### src/rtl/nebula_pkg.sv
// Shared types and constants for the nebula mesh and its traffic nodes.
package nebula_pkg;

  localparam int unsigned NEBULA_COORD_W = 4;
  localparam int unsigned NEBULA_SEQ_W   = 16;
  localparam int unsigned NEBULA_DATA_W  = 32;
  localparam int unsigned NEBULA_TS_W    = 16;

  localparam logic [15:0] NEBULA_LFSR_TAPS = 16'hB400;

  typedef enum logic [1:0] {
    PACKET_DATA  = 2'd0,
    PACKET_READ  = 2'd1,
    PACKET_WRITE = 2'd2,
    PACKET_RESP  = 2'd3
  } packet_type_t;

  typedef enum logic [1:0] {
    TRAFFIC_UNIFORM   = 2'd0,
    TRAFFIC_NEIGHBOUR = 2'd1,
    TRAFFIC_HOTSPOT   = 2'd2,
    TRAFFIC_TRANSPOSE = 2'd3
  } traffic_pattern_t;

  typedef struct packed {
    logic                      valid;
    packet_type_t              packet_type;
    logic [NEBULA_COORD_W-1:0] src_x;
    logic [NEBULA_COORD_W-1:0] src_y;
    logic [NEBULA_COORD_W-1:0] dest_x;
    logic [NEBULA_COORD_W-1:0] dest_y;
    logic [NEBULA_SEQ_W-1:0]   sequence_num;
    logic [NEBULA_DATA_W-1:0]  data;
  } flit_t;

endpackage

### src/rtl/nebula_lfsr16.sv
// 16-bit Galois LFSR, right-shifting, advancing every cycle outside reset.
module nebula_lfsr16
  import nebula_pkg::*;
#(
  parameter logic [15:0] SEED = 16'hACE1
) (
  input  logic        clk,
  input  logic        rst_n,
  output logic [15:0] q
);

  logic [15:0] lfsr_q;
  logic [15:0] lfsr_d;

  // Next state: shift right, fold taps in when the outgoing bit is set.
  always_comb begin
    lfsr_d = lfsr_q >> 1;
    if (lfsr_q[0]) begin
      lfsr_d = lfsr_d ^ NEBULA_LFSR_TAPS;
    end
  end

  // State register, loads the seed on reset.
  always_ff @(posedge clk) begin
    if (!rst_n) begin
      lfsr_q <= SEED;
    end else begin
      lfsr_q <= lfsr_d;
    end
  end

  assign q = lfsr_q;

endmodule

### src/rtl/nebula_traffic_node.sv
// Node traffic generator and sink: injects timestamped data flits by pattern
// and rate, and collects delivery/latency statistics on returned flits.
module nebula_traffic_node
  import nebula_pkg::*;
#(
  parameter int unsigned MY_X        = 0,
  parameter int unsigned MY_Y        = 0,
  parameter int unsigned MESH_SIZE_X = 4,
  parameter int unsigned MESH_SIZE_Y = 4,
  parameter int unsigned NUM_PACKETS = 20,
  parameter int unsigned HOTSPOT_X   = 0,
  parameter int unsigned HOTSPOT_Y   = 0,
  parameter logic [15:0] LFSR_SEED   = 16'hACE1
) (
  input  logic        clk,
  input  logic        rst_n,
  input  logic        start,
  input  logic [1:0]  pattern,
  input  logic [4:0]  inj_rate,
  output flit_t       req_data,
  output logic        req_valid,
  input  logic        req_ready,
  input  flit_t       resp_data,
  input  logic        resp_valid,
  output logic        resp_ready,
  output logic        busy,
  output logic        done,
  output logic [15:0] pkts_sent,
  output logic [15:0] pkts_recv,
  output logic [15:0] max_latency,
  output logic [31:0] lat_sum,
  output logic        err_misroute
);

  localparam int unsigned CW = NEBULA_COORD_W;
  localparam int unsigned TW = NEBULA_TS_W;

  localparam logic [1:0] S_IDLE = 2'd0;
  localparam logic [1:0] S_GEN  = 2'd1;
  localparam logic [1:0] S_SEND = 2'd2;
  localparam logic [1:0] S_DONE = 2'd3;

  localparam logic [CW-1:0] MY_X_C  = CW'(MY_X);
  localparam logic [CW-1:0] MY_Y_C  = CW'(MY_Y);
  localparam logic [CW-1:0] HOT_X_C = CW'(HOTSPOT_X);
  localparam logic [CW-1:0] HOT_Y_C = CW'(HOTSPOT_Y);
  localparam logic [CW-1:0] MASK_X  = CW'(MESH_SIZE_X - 1);
  localparam logic [CW-1:0] MASK_Y  = CW'(MESH_SIZE_Y - 1);
  localparam logic [CW-1:0] NN_X    = CW'((MY_X + 1) % MESH_SIZE_X);
  localparam bit            IS_HOT  = (MY_X == HOTSPOT_X) && (MY_Y == HOTSPOT_Y);
  localparam logic [15:0]   NUM_PKT = 16'(NUM_PACKETS);

  logic [15:0] lfsr;

  logic [1:0]       state_q, state_d;
  logic             start_q, start_d;
  logic [1:0]       pattern_in_q, pattern_in_d;
  logic [4:0]       rate_in_q, rate_in_d;
  traffic_pattern_t pattern_q, pattern_d;
  logic [4:0]       rate_q, rate_d;
  logic [TW-1:0]    cyc_q, cyc_d;
  logic             req_valid_q, req_valid_d;
  flit_t            req_data_q, req_data_d;
  logic             busy_q, busy_d;
  logic             done_q, done_d;
  logic [15:0]      pkts_sent_q, pkts_sent_d;
  logic [15:0]      pkts_recv_q, pkts_recv_d;
  logic [15:0]      max_latency_q, max_latency_d;
  logic [31:0]      lat_sum_q, lat_sum_d;
  logic             err_misroute_q, err_misroute_d;
  logic             resp_ready_q, resp_ready_d;

  logic             accept_start;
  logic [CW-1:0]    dest_x, dest_y;
  logic [TW-1:0]    latency;
  logic             resp_fire;

  nebula_lfsr16 #(.SEED(LFSR_SEED)) u_lfsr (
    .clk   (clk),
    .rst_n (rst_n),
    .q     (lfsr)
  );

  // Destination selection for the flit being built this cycle.
  always_comb begin
    dest_x = lfsr[7:4] & MASK_X;
    dest_y = lfsr[11:8] & MASK_Y;
    case (pattern_q)
      TRAFFIC_UNIFORM: ;
      TRAFFIC_NEIGHBOUR: begin
        dest_x = NN_X;
        dest_y = MY_Y_C;
      end
      TRAFFIC_HOTSPOT: begin
        if (!IS_HOT) begin
          dest_x = HOT_X_C;
          dest_y = HOT_Y_C;
        end
      end
      TRAFFIC_TRANSPOSE: begin
        dest_x = MY_Y_C;
        dest_y = MY_X_C;
      end
      default: ;
    endcase
  end

  // Generator FSM next-state, flit build and registered status.
  always_comb begin
    state_d      = state_q;
    start_d      = start;
    pattern_in_d = pattern;
    rate_in_d    = inj_rate;
    pattern_d    = pattern_q;
    rate_d       = rate_q;
    cyc_d        = cyc_q + TW'(1);
    req_valid_d  = req_valid_q;
    req_data_d   = req_data_q;
    pkts_sent_d  = pkts_sent_q;
    accept_start = 1'b0;
    case (state_q)
      S_IDLE, S_DONE: begin
        if (start_q) begin
          accept_start = 1'b1;
          state_d      = S_GEN;
          pattern_d    = traffic_pattern_t'(pattern_in_q);
          rate_d       = rate_in_q;
          pkts_sent_d  = 16'd0;
        end
      end
      S_GEN: begin
        if ({1'b0, lfsr[3:0]} < rate_q) begin
          req_data_d.valid        = 1'b1;
          req_data_d.packet_type  = PACKET_DATA;
          req_data_d.src_x        = MY_X_C;
          req_data_d.src_y        = MY_Y_C;
          req_data_d.dest_x       = dest_x;
          req_data_d.dest_y       = dest_y;
          req_data_d.sequence_num = pkts_sent_q;
          req_data_d.data         = {16'd0, cyc_q};
          req_valid_d             = 1'b1;
          state_d                 = S_SEND;
        end
      end
      S_SEND: begin
        if (req_ready) begin
          req_valid_d = 1'b0;
          pkts_sent_d = pkts_sent_q + 16'd1;
          state_d     = (pkts_sent_d == NUM_PKT) ? S_DONE : S_GEN;
        end
      end
      default: state_d = S_IDLE;
    endcase
    busy_d = (state_d == S_GEN) || (state_d == S_SEND);
    done_d = (state_d == S_DONE);
  end

  // Response sink statistics; a run start clears and overrides a handshake.
  always_comb begin
    resp_ready_d   = 1'b1;
    pkts_recv_d    = pkts_recv_q;
    max_latency_d  = max_latency_q;
    lat_sum_d      = lat_sum_q;
    err_misroute_d = err_misroute_q;
    resp_fire      = resp_valid && resp_ready_q;
    latency        = cyc_q - resp_data.data[TW-1:0];
    if (accept_start) begin
      pkts_recv_d    = 16'd0;
      max_latency_d  = 16'd0;
      lat_sum_d      = 32'd0;
      err_misroute_d = 1'b0;
    end else if (resp_fire) begin
      pkts_recv_d = pkts_recv_q + 16'd1;
      lat_sum_d   = lat_sum_q + 32'(latency);
      if (latency > max_latency_q) begin
        max_latency_d = latency;
      end
      if ((resp_data.dest_x != MY_X_C) || (resp_data.dest_y != MY_Y_C)) begin
        err_misroute_d = 1'b1;
      end
    end
  end

  // State and output registers, synchronous active-low reset.
  always_ff @(posedge clk) begin
    if (!rst_n) begin
      state_q        <= S_IDLE;
      start_q        <= 1'b0;
      pattern_in_q   <= 2'd0;
      rate_in_q      <= 5'd0;
      pattern_q      <= TRAFFIC_UNIFORM;
      rate_q         <= 5'd0;
      cyc_q          <= '0;
      req_valid_q    <= 1'b0;
      req_data_q     <= '0;
      busy_q         <= 1'b0;
      done_q         <= 1'b0;
      pkts_sent_q    <= 16'd0;
      pkts_recv_q    <= 16'd0;
      max_latency_q  <= 16'd0;
      lat_sum_q      <= 32'd0;
      err_misroute_q <= 1'b0;
      resp_ready_q   <= 1'b0;
    end else begin
      state_q        <= state_d;
      start_q        <= start_d;
      pattern_in_q   <= pattern_in_d;
      rate_in_q      <= rate_in_d;
      pattern_q      <= pattern_d;
      rate_q         <= rate_d;
      cyc_q          <= cyc_d;
      req_valid_q    <= req_valid_d;
      req_data_q     <= req_data_d;
      busy_q         <= busy_d;
      done_q         <= done_d;
      pkts_sent_q    <= pkts_sent_d;
      pkts_recv_q    <= pkts_recv_d;
      max_latency_q  <= max_latency_d;
      lat_sum_q      <= lat_sum_d;
      err_misroute_q <= err_misroute_d;
      resp_ready_q   <= resp_ready_d;
    end
  end

  logic unused_bits;
  assign unused_bits = ^{lfsr[15:12], resp_data.valid, resp_data.packet_type,
                         resp_data.src_x, resp_data.src_y, resp_data.sequence_num,
                         resp_data.data[31:16]};

  assign req_data     = req_data_q;
  assign req_valid    = req_valid_q;
  assign resp_ready   = resp_ready_q;
  assign busy         = busy_q;
  assign done         = done_q;
  assign pkts_sent    = pkts_sent_q;
  assign pkts_recv    = pkts_recv_q;
  assign max_latency  = max_latency_q;
  assign lat_sum      = lat_sum_q;
  assign err_misroute = err_misroute_q;

endmodule

### config.mk
export PLATFORM = asap7
export DESIGN_NAME = nebula_traffic_node
export DESIGN_NICKNAME = d
export VERILOG_FILES = /design/src/rtl/nebula_pkg.sv /design/src/rtl/nebula_lfsr16.sv /design/src/rtl/nebula_traffic_node.sv
export SDC_FILE = /design/constraint.sdc
export NUM_CORES = 1
export LEC_CHECK = 0
export ABC_AREA = 1
export BUFFER_PORTS_ARGS = -buffer_cell BUFx4_ASAP7_75t_R
export CAP_MARGIN = 5
export CORE_ASPECT_RATIO = 1.75
export CORE_MARGIN = 1
export CORE_UTILIZATION = 55
export CORNER = TC
export CTS_CLUSTER_SIZE = 40
export DETAILED_ROUTE_END_ITERATION = 10
export PLACE_DENSITY = 0.91
export SETUP_SLACK_MARGIN = 2.0
export SYNTH_ARGS = -nofsm -noshare
export SYNTH_HDL_FRONTEND = slang
export SYNTH_SLANG_ARGS = --single-unit
### constraint.sdc
# times in ps, capacitances in fF
create_clock -name clk -period 770 [get_ports clk]
set_input_delay 231 -clock clk [delete_from_list [all_inputs] [get_ports clk]]
set_output_delay 231 -clock clk [all_outputs]
set_load 2 [all_outputs]
# --- Word level (Yosys, flattened, before mapping) ---
# Cells that the tools add are included.
totals:
  wordCells: 77
  ram_bits: 0
  latch_bits: 0
  n_memories: 0
  input_bits: 79
  register_bits: 175
  output_inout_bits: 152
  mem_bits_ro: 0
op_classes:
  shift: 0
  n_bitwise: 2
  mux: 17
  n_eq_ne: 12
  n_addsub: 5
  n_lt_le_gt_ge: 2
  multipliers: 0
  reduce_logical: 17
  n_div: 0
ops:
  columns: ["op", "count"]
  rows:
  - ["$add A16 B1 Y16 const B", 3]
  - ["$mux W16", 3]
  - ["$add A32 B16 Y32", 1]
  - ["$pmux W16 S2", 1]
  - ["$eq A16 B5 Y1 const B", 1]
  - ["$gt A16 B16 Y1", 1]
  - ["$sub A16 B16 Y16", 1]
  - ["$eq A2 B2 Y1 const B", 5]
  - ["$mux W2", 5]
  - ["$reduce_and A2 Y1", 4]
  - ["$reduce_bool A4 Y1", 2]
  - ["$eq A2 B1 Y1 const B", 3]
  - ["$ne A2 B2 Y1 const B", 3]
  - ["$pmux W2 S3", 1]
  - ["$reduce_and A3 Y1", 2]
  - ["$reduce_or A2 Y1", 3]
  - ["$lt A4 B5 Y1", 1]
  - ["$mux W1", 5]
  - ["$not A3 Y4", 1]
  - ["$pmux W2 S2", 1]
  - ["$reduce_bool A2 Y1", 2]
  - ["$logic_not A2 Y1", 1]
  - ["$logic_or A1 B1 Y1", 2]
  - ["$pmux W1 S2", 1]
  - ["other kinds (2)", 2]

# --- Logic depth before layout (Yosys ltp) ---
# Gate-level depths: netlist of the first run.
depth:
  depth_word: 7
  mapped_depth: 20

# --- Cells and area by module ---
# Synthesis of the first run repeated with hierarchy kept, for this count alone.
unflattened:
  cells_unflattened: 1444
  hier_area_um2: 169.799
modules_own_cells:
  columns: ["mod", "cells_per_inst", "instances", "area_per_inst_um2", "seq_area_each_um2"]
  rows:
  - ["nebula_traffic_node", 1374, 1, 160.628, 45.198]
  - ["nebula_lfsr16", 70, 1, 9.171, 4.666]

# --- Worst setup path after synthesis of the first run ---
# No wires, ideal clock.
synth_path:
  kind: "input-to-reg"
  from: "input port resp_data[0] in the netlist's numbering"
  to: "register lat_sum_q[16], in the netlist lat_sum[16]"
  arrival_ps: 699.6
  setup_ps: 20.2
  path_buffers: 0
  path_stages: 15
  slack_ps: 50.2
  cell_sequence: "NAND2x1 > INVx1 > FAx1 > FAx1 > FAx1 > FAx1 > INVx1 > MAJx2 > OAI21x1 > OAI21x1 > NAND3x1 > NAND2x1 > AO21x1 > AO21x1 > NOR2x1"
synth_between:
  elab_chain_cells: 2
synth_lines:
  columns: ["item", "line_no", "rtl"]
  rows:
  - ["start, declared", "nebula_traffic_node.sv:23", "input flit_t resp_data,"]
  - ["$sub A16 B16 Y16", "nebula_traffic_node.sv:166", "latency = cyc_q - resp_data.data[TW-1:0];"]
  - ["via latency[1]", "nebula_traffic_node.sv:75", "logic [TW-1:0] latency;"]
  - ["$add A32 B16 Y32", "nebula_traffic_node.sv:174", "lat_sum_d = lat_sum_q + 32'(latency);"]
  - ["end signal, assigned", "nebula_traffic_node.sv:219", "lat_sum_q <= lat_sum_d;"]
  - ["end, declared", "nebula_traffic_node.sv:69", "logic [31:0] lat_sum_q, lat_sum_d;"]
# The timed path passes the listed nets, and every way through them passes these cells.
# A chain may end at the register's enable or synchronous reset.

# --- Worst setup path after layout of the first run ---
# Same ends and word-level chain as after synthesis.

==> metrics.md, run 1 <==
| Metric | Value |
|---|---|
| Setup slack after layout | 40.3 ps |
| PortBufs | between 150 and 200 |
| H-tree levels | 4 |
| Worst slack, placed | -35.1 ps |
| Synth Instances | between 1k and 1.5k |
| Hold slack | about 46 ps |
| Clock Root Buffer | BUFx8 |
| Synth async-reset ratio | 0 |
| Ys Warns | 1 |
| Req. time, crit path | ~830 ps |
| Io pins | 231 |
| Vias per cell | ~6.7 |
| Rel. slew slack | 0.146 |
| NumNets Final | 1634 |
| # rows | 85 |
| CP max FO | 4 |
| Final setup viols | 0 |
| Final wirelength | around 3500 um |
| Starting Density | 0.556 |
| Synth Area per Inst | roughly 0.12 um2 |
| Initial DRC Count | roughly 180 |
| Final instance area | between 150 and 200 um2 |
| Register area share after synthesis | 0.297 |
| Status | complete, no violations |
| PwrDens | roughly 3900 nW/um2 |
| Number of synthesized register bits | approximately 170 |
| Vias in the first global route | 11.8k |
| Area Overhead vs Synth | 14.4% |
| Worst hold path cell count | 1 |
| Setup crit end kind | flip-flop |
| Pre-antenna DRT Iters | 4 |
| Core Area | a little over 300 um2 |
| DR WL/cell | around 2.0 um |
| Fin crit period | approximately 730 ps |
| Height of the die | approximately 25 um |
| CTS buffer count | 17 |
| CTS tree | done |
| CP arrival | 789 ps |
| Die area | around 380 um2 |
| First-pass GRT wire length | roughly 5500 um |
| Fmax | between 1 and 1.5 GHz |
| Largest net degree at the start of global routing | between 70 and 80 |
| Hold Fails Final Rpt | 0 |
| Post-CTS Hold Buffers | 0 |
| Placed cell area | about 180 um2 |
| Setup bufs post-CTS | 0 |
| Post-synthesis cell type count | 45 |
| Top_reg_cell synth | DFFHQNx1 |
| Routed Antenna Nets | 0 |
| Layout cell share with drive strength beyond 1 | 0.295 |
| TNS Setup | 0 ps |
| GRT overflow | 0 |
| Critical path type | in2reg |
| Fin util | 0.636 |
| Cell depth of the worst flop-to-flop path | 15 |
| GRT Resource Usage Total | 0.111 |
| Max-cap violation count | 0 |
| Synth Cell Area | between 150 and 200 um2 |
| Final Skew | 12.7 ps |
| Clock latency at the later pin of the worst-skew pair | approximately 85 ps |
| Crit start category | primary input |
| VDD IR-drop max | slightly above 2000 uV |
| DRC viols | 0 |
| Unrepaired setup endpoints after global routing | false |
| HPWL after detailed placement | 2810 um |
| CTS Buffer Depth | 2 |
| Number of gates resized after CTS | 0 |
| Reg clk slew, reported paths | between 10 and 15 ps |
| Tcrit/Tclk final | 0.948 |
| Worst Hold Class | reg2reg |
| ANT cells | 0 |
| Slew Limit Fails | 0 |
| Pleak | 0.181 uW |
| Worst Tran Pin Value | between 200 and 300 ps |
| Width of the die | 15.2 um |
| # clock sinks | about 170 |
| Via count of the routed design | around 12k |
| GP Congestion | about 0.58 |
| Fillers | approximately 1.5k |
-- worst max-delay path: stages --
cell	delay, ps
BUFx4	24
NAND2x1	15
INVx1	17
FAx1	120
FAx1	64
FAx1	55
FAx1	47
INVx1	18
MAJx2	31
OAI21x1	20
OAI21x1	21
NAND3x1	28
NAND2x1	22
AO21x1	34
AO21x1	27
NOR2x1	11
-- cell usage in the layout (no fill, tap or decap), types with 8 or more instances in the layout --
cell type    n
INVx1      235
DFFHQNx1   171
BUFx4      157
NOR2x1     141
AOI21x1    114
NAND2x1    111
OAI21x1    107
OA21x2     100
AND3x1      48
XOR2x2      48
AND2x2      47
AO21x1      47
NAND3x1     46
TIELOx1     30
INVx2       16
BUFx16f     16
NOR3x1      11
NOR2x2      11
XNOR2x2     11
OR3x1        9
NAND2x2      9
OA211x2      8
-- stage by stage --
step                      total power [uW]  instances
after floorplan                        421       1444
after global placement                 447       1702
after detailed placement               449       1702
after CTS                              751       1734
after global routing                   765       1734
final                                  749       1734
-- registers in the layout (all words and copies together) (netlist names) --
name          flops
busy              1
cyc_q            16
done              1
err_misroute      1
lat_sum          32
max_latency      16
pattern_in_q      2
pattern_q         2
pkts_recv        16
pkts_sent        16
rate_in_q         5
rate_q            5
req_data         37
req_valid         1
resp_ready        1
start_q           1
state_q           2
u_lfsr.q         16
-- area by class of cell --
type,instances,area (um2),area share
multi-input combinational,912,100,0.521
clock inverter,13,1.92,0.0100
sequential,171,49.9,0.259
inverter,255,11.6,0.0601
clock buffer,19,5.95,0.0309
timing repair buffer,164,16.6,0.0865
tap,170,4.96,0.0258
tie,30,1.31,0.00682
-- cells by family (layout without fill, tap and decap cells) --
logic type	after synthesis	after routing	synth area share
adder cells (fa/ha/maj)	10	10	0.00954
other	1	30	0.000260
AO/OA/AOI/OAI	391	391	0.257
flip-flops	171	171	0.297
XOR/XNOR	63	63	0.0605
buffers and inverters	331	451	0.107
AND/OR/NAND/NOR	448	448	0.269
-- cells in the mapped netlist (2+ instances only) --
cell      count  area (um2)
FAx1          4       0.816
OR4x1         3       0.306
INVx4         2       0.175
BUFx6f        8        1.17
OA21x2      100        10.2
AO21x1       47        4.11
AOI21x1     114        13.3
NAND2x2       9        1.31
OAI21x1     107        12.5
XNOR2x2      11        1.76
OA211x2       8       0.933
AND4x1        6       0.612
INVx1       236        10.3
OR3x1         9       0.787
NAND2x1     111        9.71
OAI22x1       2       0.292
BUFx2        61        4.45
XNOR2x1       4       0.700
NOR2x2       11        1.60
DFFHQNx1    171        49.9
XOR2x2       48        7.70
BUFx3         3       0.262
AND3x1       48        4.20
AND2x2       47        4.11
MAJx2         6       0.787
NAND3x1      46        7.38
BUFx4f        3       0.350
AO22x1        6       0.787
AND5x1        3       0.350
AOI211x1      2       0.350
NOR3x1       11        1.76
NOR2x1      141        12.3
INVx2        15       0.875
-- layer usage --
layer	up-vias	GRT usage	wire, um
M1	4712	-	-
M2	6285	0.188	1000
M3	594	0.269	1980
M4	105	0.0394	343
M5	2	0.0362	135
M6	0	0	0
M7	-	0	0
-- final timing paths --
kind	from	endpoint	slack, ps
setup / recovery	resp_data[0]	lat_sum[16]$_SDFFE_PP0P_	40
hold / removal	u_lfsr.q[15]$_SDFF_PN1_	u_lfsr.q[14]$_SDFF_PN0_	46
setup reg to reg	cyc_q[0]$_SDFF_PN0_	lat_sum[16]$_SDFFE_PP0P_	130
hold reg to reg	u_lfsr.q[15]$_SDFF_PN1_	u_lfsr.q[14]$_SDFF_PN0_	46
-- where the power goes --
group / total (uW) / internal, uW / switching [uW]
sequential: 289 / 281 / 7.89
clock: 307 / 177 / 130
combinational: 152 / 64.2 / 87.7
No activity file was read; power rests on OpenSTA's default activity.
==> inputs of run 2 (changes only) <==
--- a/config.mk
+++ b/config.mk
@@ -8,13 +8,15 @@
 export ABC_AREA = 1
 export BUFFER_PORTS_ARGS = -buffer_cell BUFx4_ASAP7_75t_R
 export CAP_MARGIN = 5
+export CELL_PAD_IN_SITES_DETAIL_PLACEMENT = 0
+export CELL_PAD_IN_SITES_GLOBAL_PLACEMENT = 1
 export CORE_ASPECT_RATIO = 1.75
 export CORE_MARGIN = 1
-export CORE_UTILIZATION = 55
+export CORE_UTILIZATION = 44
 export CORNER = TC
 export CTS_CLUSTER_SIZE = 40
 export DETAILED_ROUTE_END_ITERATION = 10
-export PLACE_DENSITY = 0.91
+export PLACE_DENSITY = 0.93
 export SETUP_SLACK_MARGIN = 2.0
 export SYNTH_ARGS = -nofsm -noshare
 export SYNTH_HDL_FRONTEND = slang
==> run 2 against run 1 <==
Sequential power barely moved. Largest power group unchanged. Die area rose by 22%. Final cell count rose by 1.2%. Via count fell by 2.2%.
==> metrics.md, run 2 (same netlist as run 1, synthesis figures left out) <==
| Metric | Value |
|---|---|
| Reg clk slew, reported paths | 20 ps (+6 ps) |
| HPWL after detailed placement | 2840 um (+1.3%) |
| CTS buffer count | 17 (unchanged) |
| M2 Routed Length | 1140 um (+13%) |
| Setup crit end kind | flip-flop |
| PortBufs | 157 (unchanged) |
| Hold Fails Final Rpt | 0 (unchanged) |
| Internal power | 513 uW (-1.8%) |
| Critical Path Most Common Cell | FAx1 |
| Area Overhead vs Synth | 15.9% |
| Tot Pwr | 760 uW (+1.6%) |
| Commonest non-fill, non-tap cell in the layout | INVx1 |
| Post-CTS Hold Buffers | 0 (unchanged) |
| Vias in the first global route | 11.3k (-4.0%) |
| Routed Antenna Nets | 0 (unchanged) |
| R2r endpoint | lat_sum[16]$_SDFFE_PP0P_ |
| CP max FO | 4 (unchanged) |
| CTS tree | done |
| Final Skew | 9.09 ps (-3.64 ps) |
| Setup slack after layout | 49.6 ps (+9.32 ps) |
| ANT cells | 0 (unchanged) |
| Critical path, cell by cell | BUFx4, NAND2x1, INVx1, FAx1, FAx1, FAx1, FAx1, INVx1, MAJx2, OAI21x1, OAI21x1, NAND3x1, NAND2x1, AO21x1, AO21x1, NOR2x1 |
| TNS Setup | 0 ps (unchanged) |
| # rows | 95 (+12%) |
| Critical path type | in2reg |
| Switch Pwr | 247 uW (+9.4%) |
| CP arrival | 780 ps (-9 ps) |
| Height of the die | 27.9 um (+11%) |
| Setup bufs post-CTS | 0 (unchanged) |
| DRC viols | 0 (unchanged) |
| Vias per cell | 6.52 (-3.4%) |
| Fin crit period | 720 ps (-9.32 ps) |
| Most frequent cells in the layout | INVx1, DFFHQNx1, BUFx4, NOR2x1, AOI21x1 |
| Min-delay src | u_lfsr.q[1]$_SDFF_PN0_ |
| Crit start category | primary input |
| Width of the die | 16.8 um (+10%) |
| GRT overflow | 0 (unchanged) |
| Largest register FFs | 37 (unchanged) |
| Worst slack, placed | -32.4 ps (+2.68 ps) |
| Clock latency at the later pin of the worst-skew pair | 83 ps (-2 ps) |
| Pre-antenna DRT Iters | 4 (unchanged) |
| Core Area | 378 um2 (+25%) |
| Fin util | 0.515 (-0.121) |
| Fmax | 1.39 GHz (+1.3%) |
| H-tree levels | 4 (unchanged) |
| M3 WL | 1930 um (-2.4%) |
| Worst Hold Class | reg2reg |
| Max incr delay on CP | 116 ps (-4 ps) |
| Final setup viols | 0 (unchanged) |
| FF-to-FF setup slack | 141 ps (+11 ps) |
| CTS Buffer Depth | 2 (unchanged) |
| Part of the power in registers | 0.379 (-0.008) |
| Worst r2r src | cyc_q[0]$_SDFF_PN0_ |
| Initial DRC Count | 151 (-17%) |
| Die area | 467 um2 (+22%) |
| Cell depth of the worst flop-to-flop path | 15 (unchanged) |
| DR WL/cell | 1.99 um (-0.37%) |
| NumNets Final | 1634 (unchanged) |
| Layout cell share with drive strength beyond 1 | 0.295 (unchanged) |
| Io pins | 231 (unchanged) |
| Starting Density | 0.444 (-0.111) |
| GP Congestion | 0.588 (+1.0%) |
| Tcrit/Tclk final | 0.936 (-0.0121) |
| Unrepaired setup endpoints after global routing | false |
| Clock Root Buffer | BUFx8 |
| Hold EP | u_lfsr.q[0]$_SDFF_PN1_ |
| Via count of the routed design | 11.4k (-2.2%) |
| Req. time, crit path | 830 ps (about the same) |
| First-pass GRT wire length | 5540 um (+0.67%) |
| Pleak | 0.182 uW (+0.31%) |
| Switching share of power | 0.325 (+0.0232) |
| Largest net degree at the start of global routing | 79 (unchanged) |
| Final wirelength | 3490 um (+0.78%) |
| Clock share of power | 0.421 (+0.011) |
| VDD IR-drop max | 2240 uV (+11%) |
| Worst hold path cell count | 1 (unchanged) |
| GRT Resource Usage Total | 0.0927 (-0.0187) |
| M4 wire length | 304 um (-11%) |
| Number of gates resized after CTS | 0 (unchanged) |
| PwrDens | 3900 nW/um2 (+0.26%) |
| Rel. slew slack | 0.147 (+0.00121) |
| Status | complete, no violations |
| Combinational share of power | 0.199 (-0.004) |
| Max-cap violation count | 0 (unchanged) |
| Worst Tran Pin Value | 273 ps (-0.389 ps) |
| # clock sinks | 171 (unchanged) |
| Top Metal Used | M5 |
| Fillers | 1932 (+31%) |
| Crit path max-delay cell type | FAx1 |
| Slew Limit Fails | 0 (unchanged) |
## run 2: cell count changes in the layout (fill, tap and decap cells not counted), sizes merged
cell / before / now
CKINVDC: 2 / 11
INV: 266 / 259
BUF: 183 / 181
## run 2: worst max-delay path, delay by kind of cell
family,cells,cell delay (ps)
AOI/OAI and AO/OA,4,105
and+or+nand+nor,4,73
adders and majority gates,5,310
buffers and inverters,3,58
## run 2: cell type report
class | instances | area [um2] | share of cell area
Clock inverter | 15 | 4.40 | 0.0226
Tap cell | 190 | 5.54 | 0.0284
Clock buffer | 17 | 5.31 | 0.0272
Tie cell | 30 | 1.31 | 0.00674
Timing Repair Buffer | 164 | 16.7 | 0.0857
Inverter | 255 | 11.6 | 0.0593
Multi-Input combinational cell | 912 | 100 | 0.514
Sequential cell | 171 | 49.9 | 0.256
## run 2: metal layers
layer	vias to the layer above	GRT usage
M7	-	0
M6	0	0
M5	0	0.0274
M4	77	0.0351
M3	436	0.215
M2	6209	0.169
M1	4713	-
## run 2: worst max-delay path by stage
stage,start,depth (start not counted),slack [ps],endpoint
6_report,resp_data[0],16,50,lat_sum[16]$_SDFFE_PP0P_
2_1_floorplan,resp_data[0],15,50,lat_sum[16]$_SDFFE_PP0P_
3_3_place_gp,resp_data[0],17,-29,lat_sum[29]$_SDFFE_PP0P_
4_1_cts,resp_data[0],16,50,lat_sum[16]$_SDFFE_PP0P_
3_5_place_dp,resp_data[0],17,-32,lat_sum[28]$_SDFFE_PP0P_
5_1_grt,resp_data[0],17,25,lat_sum[28]$_SDFFE_PP0P_
## run 2: power groups by stage
stage,logic (uW),clock network (uW),registers (uW)
final,152,320,288
after global routing,159,330,289
after CTS,152,322,289
after detailed placement,152,0,297
after global placement,151,0,297
after floorplan,124,0,296
## run 2: stage by stage
stage	hold slack [ps]	cells	area, um2
after floorplan	45.7	1444	169
after global placement	46.3	1722	185
after detailed placement	46.1	1722	185
after CTS	43.5	1754	195
after global routing	45.9	1754	195
final	42.5	1754	195
